This design was run with modified .lib files in place of the original ASAP7 PDK's. Gate delays, capacitances and power were changed (see the excerpt below), so these are not the results of the original ASAP7. The PDK's .lef, .gds and wire RC files are unchanged.

==> src/rtl/counter_pkg.sv <==
// ---------------------------------------------------------------------------
// | Module  : counter_pkg                                                    |
// | Brief   : Direction encodings and terminal-value check for the counter.  |
// | Rev     : 1.0  initial release                                           |
// ---------------------------------------------------------------------------
`default_nettype none

package counter_pkg;

  localparam logic DIR_UP   = 1'b1;
  localparam logic DIR_DOWN = 1'b0;

  // Values outside 0..mod-1 never match, so a corrupt count reads as non-terminal.
  function automatic logic is_terminal(input logic [31:0] cnt,
                                       input logic        up_dn,
                                       input int unsigned mod);
    logic [31:0] top;
    top = 32'(mod - 1);
    return (up_dn == DIR_UP) ? (cnt == top) : (cnt == 32'd0);
  endfunction

endpackage

`default_nettype wire

==> src/rtl/counter_updown_mod_n.sv <==
// ---------------------------------------------------------------------------
// | Module  : counter_updown_mod_n                                           |
// | Brief   : Modulo-N up/down counter with load, one-shot halt, tc and wrap.|
// | Rev     : 1.0  initial release                                           |
// ---------------------------------------------------------------------------
`default_nettype none

module counter_updown_mod_n
  import counter_pkg::*;
#(
  parameter int WIDTH = 4,
  parameter int MOD   = 16,
  parameter int INIT  = MOD - 1
) (
  input  logic             clk,
  input  logic             rst,
  input  logic             en,
  input  logic             up_dn,
  input  logic             load,
  input  logic [WIDTH-1:0] load_val,
  input  logic             oneshot,
  output logic [WIDTH-1:0] count,
  output logic             tc,
  output logic             wrap,
  output logic             done
);

  localparam logic [WIDTH-1:0] c_MAX  = WIDTH'(MOD - 1);
  localparam logic [WIDTH-1:0] c_INIT = WIDTH'(INIT);
  // One bit wider so MOD == 2**WIDTH is representable in the range compares.
  localparam logic [WIDTH:0]   c_MOD  = (WIDTH + 1)'(MOD);

  if ((MOD < 2) || (longint'(MOD) > (longint'(1) << WIDTH)) ||
      (INIT < 0) || (INIT >= MOD)) begin : g_bad_params
    $fatal(1, "counter_updown_mod_n: illegal WIDTH/MOD/INIT combination");
  end

  logic [WIDTH-1:0] r_count;
  logic             r_wrap;
  logic             r_done;
  logic [WIDTH-1:0] w_load_sat;
  logic             w_tc;

  assign w_load_sat = ({1'b0, load_val} < c_MOD) ? load_val : c_MAX;
  assign w_tc       = is_terminal(32'(r_count), up_dn, MOD);

  always_ff @(posedge clk) begin
    if (rst) begin
      r_count <= c_INIT;
      r_wrap  <= 1'b0;
      r_done  <= 1'b0;
    end else if (load) begin
      r_count <= w_load_sat;
      r_wrap  <= 1'b0;
      r_done  <= 1'b0;
    end else if (en && !r_done) begin
      if (w_tc && oneshot) begin
        r_done <= 1'b1;
        r_wrap <= 1'b0;
      end else if (w_tc) begin
        r_count <= (up_dn == DIR_UP) ? '0 : c_MAX;
        r_wrap  <= 1'b1;
      end else begin
        r_count <= (up_dn == DIR_UP) ? r_count + 1'b1 : r_count - 1'b1;
        r_wrap  <= 1'b0;
      end
    end else begin
      r_wrap <= 1'b0;
    end
  end

  always_ff @(posedge clk) begin
    if (!rst) begin
      assert ({1'b0, r_count} < c_MOD);
    end
  end

  assign count = r_count;
  assign tc    = w_tc;
  assign wrap  = r_wrap;
  assign done  = r_done;

endmodule

`default_nettype wire

==> config.mk <==
export PLATFORM = asap7
export DESIGN_NAME = counter_updown_mod_n
export DESIGN_NICKNAME = d
export VERILOG_FILES = /design/src/rtl/counter_pkg.sv /design/src/rtl/counter_updown_mod_n.sv
export SDC_FILE = /design/constraint.sdc
export NUM_CORES = 1
export LEC_CHECK = 0
export ABC_AREA = 1
export BUFFER_PORTS_ARGS = -buffer_cell BUFx2_ASAP7_75t_R
export CAP_MARGIN = 25
export CELL_PAD_IN_SITES_DETAIL_PLACEMENT = 1
export CELL_PAD_IN_SITES_GLOBAL_PLACEMENT = 1
export CORE_MARGIN = 1.2
export CORE_UTILIZATION = 30
export CORNER = TC
export DETAILED_ROUTE_END_ITERATION = 12
export PLACE_DENSITY_LB_ADDON = 0.05
export RECOVER_POWER = 50
export SLEW_MARGIN = 30
export SYNTH_ARGS = -nofsm -noshare
export SYNTH_HDL_FRONTEND = slang
export SYNTH_SLANG_ARGS = --single-unit
export TC_NLDM_LIB_FILES = /design/modified/asap7sc7p5t_AO_RVT_TT_nldm_211120.lib /design/modified/asap7sc7p5t_INVBUF_RVT_TT_nldm_220122.lib /design/modified/asap7sc7p5t_OA_RVT_TT_nldm_211120.lib /design/modified/asap7sc7p5t_SIMPLE_RVT_TT_nldm_211120.lib /design/modified/asap7sc7p5t_SEQ_RVT_TT_nldm_220123.lib
==> constraint.sdc <==
# times in ps, capacitances in fF
create_clock -name clk -period 830 [get_ports clk]
set_clock_uncertainty 20 [all_clocks]
set_input_delay 0 -clock clk [delete_from_list [all_inputs] [get_ports clk]]
set_output_delay 0 -clock clk [all_outputs]
set_load 5 [all_outputs]
==> asap7_excerpts/config.mk <==
# Excerpt of asap7/config.mk
# A value set with ?= is a default, which the design's own settings replace.
export DONT_USE_CELLS          = *x1p*_ASAP7* *xp*_ASAP7*
export DONT_USE_CELLS          += SDF* ICG*
export PLACE_DENSITY ?= 0.60
export MIN_ROUTING_LAYER       ?= M2
export MIN_CLK_ROUTING_LAYER   ?= M4
export MAX_ROUTING_LAYER       ?= M7
==> asap7_excerpts/tech.lef <==
# Excerpt of asap7/lef/asap7_tech_1x_201209.lef
LAYER M1
  TYPE ROUTING ;
  DIRECTION VERTICAL ;
  PITCH 0.036 ;
  WIDTH 0.018 ;
END M1
LAYER M2
  TYPE ROUTING ;
  DIRECTION HORIZONTAL ;
  WIDTH 0.018 ;
  PITCH 0.045 0.036 ;
END M2
LAYER M3
  TYPE ROUTING ;
  DIRECTION VERTICAL ;
  PITCH 0.036 ;
  WIDTH 0.018 ;
END M3
LAYER M4
  TYPE ROUTING ;
  DIRECTION HORIZONTAL ;
  PITCH 0.048 ;
  WIDTH 0.024 ;
END M4
LAYER M5
  TYPE ROUTING ;
  DIRECTION VERTICAL ;
  PITCH 0.048 ;
  WIDTH 0.024 ;
END M5
LAYER M6
  TYPE ROUTING ;
  DIRECTION HORIZONTAL ;
  PITCH 0.064 ;
  WIDTH 0.032 ;
END M6
LAYER M7
  TYPE ROUTING ;
  DIRECTION VERTICAL ;
  PITCH 0.064 ;
  WIDTH 0.032 ;
  TYPE ROUTING ;
  DIRECTION VERTICAL ;
END M7
# Excerpt of asap7/lef/asap7sc7p5t_28_R_1x_220121a.lef
SITE asap7sc7p5t
  CLASS CORE ;
  SIZE 0.054 BY 0.270 ;
END asap7sc7p5t
==> asap7_excerpts/setRC.tcl <==
# Excerpt of asap7/setRC.tcl
# kohm/um and fF/um, for estimates until the routed wires are extracted.
set_layer_rc -layer M2 -resistance 4.62311E-02 -capacitance 1.84542E-01
set_layer_rc -layer M3 -resistance 3.63251E-02 -capacitance 1.53955E-01
set_layer_rc -layer M4 -resistance 2.03083E-02 -capacitance 1.89434E-01
set_layer_rc -layer M5 -resistance 1.93005E-02 -capacitance 1.71593E-01
set_layer_rc -layer M6 -resistance 1.18619E-02 -capacitance 1.76146E-01
set_layer_rc -layer M7 -resistance 1.25311E-02 -capacitance 1.47030E-01
set_wire_rc -signal -resistance 3.23151E-02 -capacitance 1.73323E-01
set_wire_rc -clock -resistance 5.13971E-02 -capacitance 1.44549E-01
==> asap7_excerpts/modified/cells.lib <==
/* modified .lib (not the original values) */
/* An excerpt, not the whole library; the values are the modified ones that the flow read. It holds,
   for a selection of cell families, the type with the most instances after synthesis. Some cells of
   the worst setup path after synthesis are included. Delay tables are given for some arcs of that
   path, cut to the rows and columns near its slews and loads. Where several tables fit an arc's
   edges, the slowest sets its delay; tables that set no delay on this path are left out. The other
   tables are samples, cut to their first index points. Units and nominal conditions, the same in
   each file, are given once. Other cells, attributes and tables are omitted. */
/* /design/modified/asap7sc7p5t_AO_RVT_TT_nldm_211120.lib (modified) */
library (asap7sc7p5t_AO_RVT_TT_nldm_211120) {
  delay_model : table_lookup;
  capacitive_load_unit (1,ff);
  leakage_power_unit : "1pW";
  time_unit : "1ps";
  voltage_unit : "1V";
  nom_voltage : 0.7;
  lu_table_template (delay_template_7x7_x1) {
    variable_1 : input_net_transition;
    variable_2 : total_output_net_capacitance;
  }
  cell (AO21x1_ASAP7_75t_R) {
    area : 0.08748;
    pin (Y) {
      direction : output;
      function : "(A1 * A2) + (B)";
      timing () {
        related_pin : "B";
        timing_sense : positive_unate;
        timing_type : combinational;
        when : "(!A1 * A2)";
        cell_rise (delay_template_7x7_x1) {
          index_1 ("5, 10, 20, 40");
          index_2 ("0.72, 1.44, 2.88");
          values ( \
            "17.8768, 21.8869, 29.4767", \
            "20.169, 24.1869, 31.7949", \
            "24.0279, 28.058, 35.6815", \
            "29.4185, 33.5126, 41.2181" \
          );
        }
      }
    }
    pin (A1) {
      direction : input;
      capacitance : 0.656109;
      rise_capacitance : 0.656109;
      fall_capacitance : 0.646025;
    }
    pin (A2) {
      direction : input;
      capacitance : 0.672624;
      rise_capacitance : 0.672624;
      fall_capacitance : 0.67214;
    }
    pin (B) {
      direction : input;
      capacitance : 0.67347;
      rise_capacitance : 0.666122;
      fall_capacitance : 0.67347;
    }
  }
  cell (AOI21x1_ASAP7_75t_R) {
    area : 0.11664;
    leakage_power () {
      value : 101.567;
    }
    pin (Y) {
      direction : output;
      function : "(!A1 * !B) + (!A2 * !B)";
    }
    pin (A1) {
      direction : input;
      capacitance : 1.31277;
      rise_capacitance : 1.29662;
      fall_capacitance : 1.31277;
    }
    pin (A2) {
      direction : input;
      capacitance : 1.13668;
      rise_capacitance : 1.13668;
      fall_capacitance : 1.13571;
    }
    pin (B) {
      direction : input;
      capacitance : 1.33856;
      rise_capacitance : 1.33856;
      fall_capacitance : 1.33623;
    }
  }
}
/* /design/modified/asap7sc7p5t_INVBUF_RVT_TT_nldm_220122.lib (modified) */
library (asap7sc7p5t_INVBUF_RVT_TT_nldm_211120) {
  lu_table_template (delay_template_7x7_x1) {
    variable_1 : input_net_transition;
    variable_2 : total_output_net_capacitance;
  }
  cell (BUFx16f_ASAP7_75t_R) {
    area : 0.32076;
    leakage_power () {
      value : 920.862;
    }
    pin (Y) {
      direction : output;
      function : "A";
      timing () {
        related_pin : "A";
        timing_sense : positive_unate;
        timing_type : combinational;
        cell_rise (delay_template_7x7_x1) {
          index_1 ("5, 10");
          index_2 ("11.52, 23.04");
          values ( \
            "22.0538, 26.4147", \
            "24.0481, 28.3176" \
          );
        }
      }
    }
    pin (A) {
      direction : input;
      capacitance : 3.20836;
      rise_capacitance : 3.20791;
      fall_capacitance : 3.20836;
    }
  }
  cell (INVx1_ASAP7_75t_R) {
    area : 0.04374;
    leakage_power () {
      value : 35.2996;
    }
    pin (Y) {
      direction : output;
      function : "!A";
    }
    pin (A) {
      direction : input;
      capacitance : 0.719116;
      rise_capacitance : 0.719116;
      fall_capacitance : 0.718791;
    }
  }
  cell (INVx2_ASAP7_75t_R) {
    area : 0.05832;
    pin (Y) {
      direction : output;
      function : "!A";
      timing () {
        related_pin : "A";
        timing_sense : negative_unate;
        timing_type : combinational;
        cell_rise (delay_template_7x7_x1) {
          index_1 ("40, 80, 160");
          index_2 ("5.76, 11.52, 23.04");
          values ( \
            "35.3202, 50.2923, 78.9677", \
            "48.3874, 68.4136, 98.3972", \
            "66.374, 94.084, 134.249" \
          );
        }
      }
    }
    pin (A) {
      direction : input;
      capacitance : 1.38366;
      rise_capacitance : 1.38366;
      fall_capacitance : 1.38227;
    }
  }
}
/* /design/modified/asap7sc7p5t_OA_RVT_TT_nldm_211120.lib (modified) */
library (asap7sc7p5t_OA_RVT_TT_nldm_211120) {
  lu_table_template (delay_template_7x7_x1) {
    variable_1 : input_net_transition;
    variable_2 : total_output_net_capacitance;
  }
  cell (OA21x2_ASAP7_75t_R) {
    area : 0.10206;
    leakage_power () {
      value : 170.709;
    }
    pin (Y) {
      direction : output;
      function : "(A1 * B) + (A2 * B)";
      timing () {
        related_pin : "A1";
        timing_sense : positive_unate;
        timing_type : combinational;
        cell_rise (delay_template_7x7_x1) {
          index_1 ("5, 10, 20");
          index_2 ("1.44, 2.88, 5.76");
          values ( \
            "25.2419, 29.6552, 37.3153", \
            "27.0619, 31.4723, 39.1229", \
            "31.0234, 35.3668, 43.0308" \
          );
        }
      }
    }
    pin (A1) {
      direction : input;
      capacitance : 0.687808;
      rise_capacitance : 0.67846;
      fall_capacitance : 0.687808;
    }
    pin (A2) {
      direction : input;
      capacitance : 0.725265;
      rise_capacitance : 0.724066;
      fall_capacitance : 0.725265;
    }
    pin (B) {
      direction : input;
      capacitance : 0.710091;
      rise_capacitance : 0.710091;
      fall_capacitance : 0.700738;
    }
  }
}
/* /design/modified/asap7sc7p5t_SIMPLE_RVT_TT_nldm_211120.lib (modified) */
library (asap7sc7p5t_SIMPLE_RVT_TT_nldm_211120) {
  lu_table_template (delay_template_7x7_x1) {
    variable_1 : input_net_transition;
    variable_2 : total_output_net_capacitance;
  }
  power_lut_template (power_template_7x7_x1) {
    variable_1 : input_transition_time;
    variable_2 : total_output_net_capacitance;
  }
  cell (AND3x2_ASAP7_75t_R) {
    area : 0.10206;
    leakage_power () {
      value : 129.253;
    }
    pin (Y) {
      direction : output;
      function : "(A * B * C)";
      timing () {
        related_pin : "A";
        timing_sense : positive_unate;
        timing_type : combinational;
        cell_rise (delay_template_7x7_x1) {
          index_1 ("5, 10");
          index_2 ("1.44, 2.88, 5.76");
          values ( \
            "29.5858, 34.2459, 41.9664", \
            "31.0449, 35.8189, 43.5721" \
          );
        }
      }
    }
    pin (A) {
      direction : input;
      capacitance : 0.690836;
      rise_capacitance : 0.689324;
      fall_capacitance : 0.690836;
    }
    pin (B) {
      direction : input;
      capacitance : 0.644442;
      rise_capacitance : 0.644442;
      fall_capacitance : 0.631062;
    }
    pin (C) {
      direction : input;
      capacitance : 0.683413;
      rise_capacitance : 0.683413;
      fall_capacitance : 0.669083;
    }
  }
  cell (FAx1_ASAP7_75t_R) {
    area : 0.20412;
    leakage_power () {
      value : 150.654;
    }
    pin (CON) {
      direction : output;
      function : "(!A * !B) + (!A * !CI) + (!B * !CI)";
    }
    pin (SN) {
      direction : output;
      function : "(A * B * !CI) + (A * !B * CI) + (!A * B * CI) + (!A * !B * !CI)";
      timing () {
        related_pin : "B";
        timing_sense : non_unate;
        timing_type : combinational;
        cell_fall (delay_template_7x7_x1) {
          index_1 ("40, 80, 160");
          index_2 ("0.72, 1.44");
          values ( \
            "44.5211, 57.4464", \
            "54.7321, 69.0755", \
            "68.7787, 85.9067" \
          );
        }
      }
    }
    pin (A) {
      direction : input;
      capacitance : 2.21062;
      rise_capacitance : 2.20618;
      fall_capacitance : 2.21062;
    }
    pin (B) {
      direction : input;
      capacitance : 2.41602;
      rise_capacitance : 2.41499;
      fall_capacitance : 2.41602;
    }
    pin (CI) {
      direction : input;
      capacitance : 1.8083;
      rise_capacitance : 1.80568;
      fall_capacitance : 1.8083;
    }
  }
  cell (NAND3x1_ASAP7_75t_R) {
    area : 0.16038;
    leakage_power () {
      value : 78.3806;
    }
    pin (Y) {
      direction : output;
      function : "(!A) + (!B) + (!C)";
      timing () {
        related_pin : "A";
        timing_sense : negative_unate;
        timing_type : combinational;
        cell_rise (delay_template_7x7_x1) {
          index_1 ("5, 10, 20");
          index_2 ("0.72, 1.44, 2.88");
          values ( \
            "8.84489, 11.7499, 17.1673", \
            "10.3361, 13.2577, 18.6899", \
            "13.3891, 16.4179, 21.7706" \
          );
        }
      }
      internal_power () {
        related_pin : "C";
        rise_power (power_template_7x7_x1) {
          index_1 ("5, 10");
          index_2 ("0.72, 1.44, 2.88");
          values ( \
            "0.3234, 0.323369, 0.32307", \
            "0.317283, 0.318809, 0.319425" \
          );
        }
      }
    }
    pin (A) {
      direction : input;
      capacitance : 1.21597;
      rise_capacitance : 1.21494;
      fall_capacitance : 1.21597;
    }
    pin (B) {
      direction : input;
      capacitance : 1.18471;
      rise_capacitance : 1.18471;
      fall_capacitance : 1.13474;
    }
    pin (C) {
      direction : input;
      capacitance : 1.13552;
      rise_capacitance : 1.13552;
      fall_capacitance : 1.08083;
    }
  }
  cell (NOR2x1_ASAP7_75t_R) {
    area : 0.08748;
    leakage_power () {
      value : 68.1121;
    }
    pin (Y) {
      direction : output;
      function : "(!A * !B)";
      timing () {
        related_pin : "A";
        timing_sense : negative_unate;
        timing_type : combinational;
        cell_rise (delay_template_7x7_x1) {
          index_1 ("20, 40");
          index_2 ("0.72, 1.44");
          values ( \
            "15.0944, 18.7002", \
            "18.7423, 23.0859" \
          );
        }
      }
      internal_power () {
        related_pin : "B";
        rise_power (power_template_7x7_x1) {
          index_1 ("5, 10");
          index_2 ("0.72, 1.44, 2.88");
          values ( \
            "0.16878, 0.172088, 0.174465", \
            "0.163429, 0.168519, 0.169931" \
          );
        }
      }
    }
    pin (A) {
      direction : input;
      capacitance : 1.02139;
      rise_capacitance : 0.983018;
      fall_capacitance : 1.02139;
    }
    pin (B) {
      direction : input;
      capacitance : 1.03752;
      rise_capacitance : 1.03752;
      fall_capacitance : 1.035;
    }
  }
  cell (XOR2x2_ASAP7_75t_R) {
    area : 0.16038;
    leakage_power () {
      value : 169.899;
    }
    pin (Y) {
      direction : output;
      function : "(A * !B) + (!A * B)";
      timing () {
        related_pin : "A";
        timing_sense : positive_unate;
        timing_type : combinational;
        when : "!B";
        cell_rise (delay_template_7x7_x1) {
          index_1 ("5, 10");
          index_2 ("1.44, 2.88, 5.76");
          values ( \
            "24.1892, 28.2916, 35.3224", \
            "25.4559, 29.5555, 36.5862" \
          );
        }
      }
    }
    pin (A) {
      direction : input;
      capacitance : 1.05896;
      rise_capacitance : 0.965019;
      fall_capacitance : 1.05896;
    }
    pin (B) {
      direction : input;
      capacitance : 1.11784;
      rise_capacitance : 1.11784;
      fall_capacitance : 1.10899;
    }
  }
}
/* /design/modified/asap7sc7p5t_SEQ_RVT_TT_nldm_220123.lib (modified) */
library (asap7sc7p5t_SEQ_RVT_TT_nldm_220123) {
  lu_table_template (delay_template_7x7) {
    variable_1 : input_net_transition;
    variable_2 : total_output_net_capacitance;
  }
  power_lut_template (passive_power_template_7x1) {
    variable_1 : input_transition_time;
  }
  cell (DFFHQNx1_ASAP7_75t_R) {
    area : 0.2916;
    leakage_power () {
      value : 163.113;
    }
    pin (QN) {
      direction : output;
      function : "IQN";
      timing () {
        related_pin : "CLK";
        timing_sense : non_unate;
        timing_type : rising_edge;
        cell_fall (delay_template_7x7) {
          index_1 ("5, 10");
          index_2 ("2.88, 5.76");
          values ( \
            "74.86, 90.6414", \
            "77.0675, 92.8494" \
          );
        }
      }
    }
    pin (CLK) {
      direction : input;
      capacitance : 0.583925;
      rise_capacitance : 0.583594;
      fall_capacitance : 0.583925;
      internal_power () {
        when : "(!D * !QN)";
        fall_power (passive_power_template_7x1) {
          index_1 ("5, 10");
          values ( \
            "0.361517, 0.359355" \
          );
        }
      }
    }
    pin (D) {
      direction : input;
      capacitance : 0.687351;
      rise_capacitance : 0.687351;
      fall_capacitance : 0.683518;
    }
    ff (IQN,IQNN) {
      clocked_on : "CLK";
      next_state : "!D";
    }
  }
}
# results with the modified .lib
* After elaboration in Yosys (flattened, before gate mapping)
Cells that the tools add are included.
Cells by class: multipliers 0, $add $sub $neg 2, shift-type cells 0, reduce and logical (&&, ||, !) cells 9, $lt $le $gt $ge 0, bitwise logic cells 1, eq/ne operators 2, divide/modulo/power cells 0, multiplexer cells 8
Operators with widths (number):
- 4-bit two-way mux | 6
- 4-bit by 1-bit adder with 4-bit output (second input constant) | 1
- 4-bit equality test (second input constant) | 1
- 4-bit zero test | 1
- 2-bit AND reduction | 2
- 4-bit OR reduction | 1
- 4-bit by 1-bit subtractor with 4-bit output (second input constant) | 1
- 1-bit logical AND | 2
- 1-bit two-way mux | 2
- 2-bit inequality test (second input constant) | 1
- 2-bit nonzero test | 1
- 2-bit OR reduction | 1
- 1-bit zero test | 1
- 1-bit NOT | 1
Storage, ports and cells: register bits after elaboration 6, bits in latches 0, bits in read-only memories 0, bits of input ports 10, memories kept 0, RAM bits 0, output and inout port bits 7

* Logic depth before layout (Yosys ltp)
depth after elaboration 6, gate-level depth with buffers 9

* Least setup slack after synthesis
Ideal clock, no wire load.
path kind flip-flop to flip-flop, start point reg r_count[0] (netlist: count[0]), end point reg r_count[1] (netlist: count[1]), data arrival time 251.2 ps, buffers on the path 0, library setup time 27.1 ps, stages on the path, launching flop included 7, slack 531.7 ps, cells stage by stage DFFHQNx1 INVx2 FAx1 NOR2x1 AO21x1 NAND2x1 NAND3x1
On the way: longest elaborated chain between the ends 6, elaborated cells between the ends (all ways) 13
Ends and longest elaborated chain:
- from (decl) | line counter_updown_mod_n.sv:38 | logic [WIDTH-1:0] r_count;
- from (signal assigned) | line counter_updown_mod_n.sv:49 | r_count <= c_INIT;
- from (signal assigned) | line counter_updown_mod_n.sv:53 | r_count <= w_load_sat;
- from (signal assigned) | line counter_updown_mod_n.sv:61 | r_count <= (up_dn == DIR_UP) ? '0 : c_MAX;
- 4-bit by 1-bit subtractor with 4-bit output (tied with other cells) | line counter_updown_mod_n.sv:64 | r_count <= (up_dn == DIR_UP) ? r_count + 1'b1 : r_count - 1'b1;
- 4-bit two-way mux or 1-bit two-way mux (tied branches) | line counter_updown_mod_n.sv:64, counter_pkg.sv:19
- 4-bit two-way mux | line counter_updown_mod_n.sv:60 | end else if (w_tc) begin
- 4-bit two-way mux | line counter_updown_mod_n.sv:57 | if (w_tc && oneshot) begin
- 4-bit two-way mux | line counter_updown_mod_n.sv:56 | end else if (en && !r_done) begin
- 4-bit two-way mux | line counter_updown_mod_n.sv:52 | end else if (load) begin
Parallel ways exist; a longest one is shown, timed or not. The select of a mux whose other input is x is not followed. A chain may end at the register's enable or synchronous reset.

* Worst setup path in the final report
Same ends and word-level chain as after synthesis.

* The excerpt's cells in the synthesized netlist
Instances and area:
- NAND3x1 | number 11, area 1.764 um^2
- DFFHQNx1 | number 6, area 1.750 um^2
- NOR2x1 | number 6, area 0.525 um^2
- INVx1 | number 6, area 0.262 um^2
- AOI21x1 | number 3, area 0.350 um^2
- XOR2x2 | number 2, area 0.321 um^2
- AO21x1 | number 2, area 0.175 um^2
- INVx2 | number 2, area 0.117 um^2
- BUFx16f | number 1, area 0.321 um^2
- FAx1 | number 1, area 0.204 um^2
- AND3x2 | number 1, area 0.102 um^2
- OA21x2 | number 1, area 0.102 um^2
- other types (7) | number 23, area 2.610 um^2
- total | number 65, area 8.602 um^2

* Worst setup path after synthesis, arc by arc
Ideal clock, no wire load.
Start of the path: path kind flip-flop to flip-flop, launch clock arrival 0.0 ps
Arcs:
- DFFHQNx1 | timing arc CLK -> QN, edges rise -> fall, slew at the input 0.0 ps, fanout 3, load capacitance 3.62 fF, cell delay 76.7 ps
- INVx2 | timing arc A -> Y, edges fall -> rise, slew at the input 50.3 ps, fanout 5, load capacitance 10.85 fF, cell delay 53.1 ps
- FAx1 | timing arc B -> SN, edges rise -> fall, slew at the input 70.7 ps, fanout 1, load capacitance 1.02 fF, cell delay 58.2 ps
- NOR2x1 | timing arc A -> Y, edges fall -> rise, slew at the input 37.3 ps, fanout 1, load capacitance 0.67 fF, cell delay 17.9 ps
- AO21x1 | timing arc B -> Y, edges rise -> rise, slew at the input 16.6 ps, fanout 1, load capacitance 0.93 fF, cell delay 23.9 ps
- NAND2x1 | timing arc A -> Y, edges rise -> fall, slew at the input 16.6 ps, fanout 1, load capacitance 1.22 fF, cell delay 10.6 ps
- NAND3x1 | timing arc A -> Y, edges fall -> rise, slew at the input 11.8 ps, fanout 1, load capacitance 0.69 fF, cell delay 10.7 ps
End of the path: data arrival time 251.2 ps, data required time 782.9 ps, slack 531.7 ps

# results with the modified .lib
==> key figures <==
Placed design
  • Post-DP Area: roughly 11 um^2
  • I/O Buffers: 16
  • DP HPWL: around 130 um
  • GPL Wtd Cong: around 0.46
  • Cells after DPL: about 120

Setup path
  • Worst Setup SP: count[0]
  • Crit path capture type: flop
  • Worst EP required: roughly 840 ps
  • Reg-to-Reg Start: count[0]
  • Cells along the critical path: INVx1 > FAx1 > NOR2x1 > AO21x1 > NAND2x1 > BUFx2 > NAND3x1 > BUFx2
  • R2R depth: 8
  • Critical Path AT: 370 ps
  • CP peak stage delay: around 80 ps
  • Worst Path Max Fanout: 5
  • Element type at the critical path start: flop
  • Most frequent CP cell: BUFx2
  • Setup CP Type: flop to flop
  • Slowest stage cell, crit path: DFFHQNx1

Clock network
  • Clock latency on the worst-skew pair: around 44 ps
  • CTS tree: built
  • Root Buffer: BUFx2
  • CTS Buf Count: 3
  • Post-CTS setup-driven buffer insertion count: 0
  • Sink Count: 6
  • CTS H-tree lvls: 1
  • Reg clk slew, reported paths: approximately 16 ps
  • CTS Buffer Depth: 2

Die
  • IO Pins: 17
  • Die Area: approximately 60 um^2
  • Chip width: 7.75 um
  • Starting Density: about a third
  • Row cnt: 19
  • Die height: around 7.8 um
  • Core area: 27.1 um^2

Timing
  • Worst relative slew slack: 70.9%
  • Final Slew Violations: 0
  • Total Neg Setup Slack: 0 ps
  • Fin crit period: approximately 360 ps
  • WHS: 1.23 ps
  • RSZ-0062 raised after global routing: false
  • Worst slew pin tran: 93.1 ps
  • Final period util: between 40% and 50%
  • FMAX: about 2800 MHz
  • Endpoints failing hold: 0
  • Finish-stage setup viols: 0

Global route
  • First-pass GRT wire length: between 200 and 300 um
  • GRT Overall Usage: under 10%
  • GR Overflow Total: 0
  • Largest net degree at the start of global routing: 10
  • Vias in the first global route: between 600 and 700

Route
  • First-pass detailed-route iteration total: 2
  • Vias per cell: about 4.2
  • Via count: just under 600
  • Antenna-violating nets left: 0
  • Final wirelength: ~140 um
  • DRT iter0 DRCs: 8
  • # DRC: 0
  • Routed wire length per instance: around 1.0 um

Synthesis
  • Yosys top cell by area: NAND3x1
  • Yosys warns: 1
  • Mean post-synth cell area: 0.132 um^2
  • Most frequent cell after synthesis: NAND3x1
  • Top cells by area, synth: NAND3x1 (21%), DFFHQNx1 (20%), NAND2x2 (10%), NAND2x1 (9.2%), NOR2x1 (6.1%)
  • FFs w/ async S/R, synth: 0%
  • Netlist Area Pre-Place: between 8 and 9 um^2
  • Synth Flop Type: DFFHQNx1
  • Synth Net Count: 76
  • Syn Inst Count: between 60 and 70
  • Synth cell types: 19
  • Yosys top cell area share: about a fifth
  • Commonest cells in the netlist: NAND3x1 (11), NAND2x1 (9)
  • Post-synthesis sequential area ratio: slightly above 20%
  • Synth Register Bits: 6

Finish
  • Finished Core Util: between 40 and 50%
  • Fraction of layout cells with a size suffix above 1: roughly 51%
  • Layout Cells excl Fill: 138
  • Nets: 113
  • Synthesis-to-layout area growth: 38.5%
  • Final Instance Area: 11.9 um^2
  • Ant diodes: 0

Worst hold path
  • Hold Path Class: input pin to flop
  • Hold Startpoint: load_val[0]
  • Hold path depth: 5

Run
  • Max-cap check violation count: 0

Run status
  • Status: finished clean

Pwr
  • VDD IR max: 697 uV
  • Leak: ~6.6 nW
  • PD cells: ~2300 mW/mm^2
[cell families after synthesis]
logic type | after synthesis | share of synthesized area [%]
fa+ha+maj | 1 | 2.37
simple gates | 37 | 54.1
buf+inv | 13 | 12.2
xor+xnor | 2 | 3.73
compound gates | 6 | 7.29
flops | 6 | 20.3
[state kept, by name, indices dropped and copies added (netlist names)]
signal and cells:
wrap 1, count 4, done 1
[area by class of cell]
| type | count | area [um^2] |
|---|---|---|
| Timing Repair Buffer | 33 | 2.41 |
| Clock buffer | 3 | 0.219 |
| Inverter | 12 | 0.627 |
| Tap cell | 38 | 1.11 |
| Multi-Input combinational cell | 46 | 5.80 |
| Sequential cell | 6 | 1.75 |
| Fill cell | 194 | 15.2 |
[report_power, final]
group          switching [mW]  total [mW]  internal (mW)
logic                 0.00913      0.0142        0.00505
registers            0.000723     0.00663        0.00590
clock network         0.00361     0.00713        0.00352
total                  0.0135      0.0280         0.0145
[final timing paths]
path / end / slack (ps)
max: count[1] / 473
min: count[0] / 1
max reg2reg: count[1] / 473
min reg2reg: done / 82
[through the flow]
| stage | total power, mW | setup slack (ps) |
|---|---|---|
| floorplan | 0.0172 | 532 |
| global placement | 0.0196 | 526 |
| detailed placement | 0.0196 | 530 |
| CTS | 0.0287 | 494 |
| global route | 0.0294 | 459 |
| finish | 0.0280 | 473 |
[what timing repair did]
action,in CTS,in global routing
gates resized for setup,0,0
hold endpoints to repair,6,0
hold buffers,17,0
[metal layers]
layer | routed length, um | track usage, % | share of wire, % | vias up
M7 | 0 | 0 | 0 | -
M6 | 0 | 0 | 0 | 0
M1 | - | - | - | 269
M3 | 66 | 6.62 | 46 | 21
M2 | 57 | 6.84 | 40 | 285
M5 | 10 | 2.35 | 7.0 | 0
M4 | 8 | 0.833 | 5.6 | 9
[cells in the final DEF (no fill, tap or decap)]
master     n
BUFx2     36
NAND3x1   11
INVx1     10
NAND2x1    9
NAND2x2    6
NOR2x1     6
DFFHQNx1   6
NOR2x2     3
AOI21x1    3
XOR2x2     2
AO21x1     2
INVx5      1
NOR3x1     1
INVx4      1
AND3x2     1
OA21x2     1
FAx1       1
[critical path, delay by kind of cell, from the launching register on]
kind / cells / cell delay, ps
buf+inv: 3 / 108
flops: 1 / 81
simple gates: 3 / 40
compound gates: 1 / 27
fa+ha+maj: 1 / 70
No activity file was read; power rests on OpenSTA's default activity.
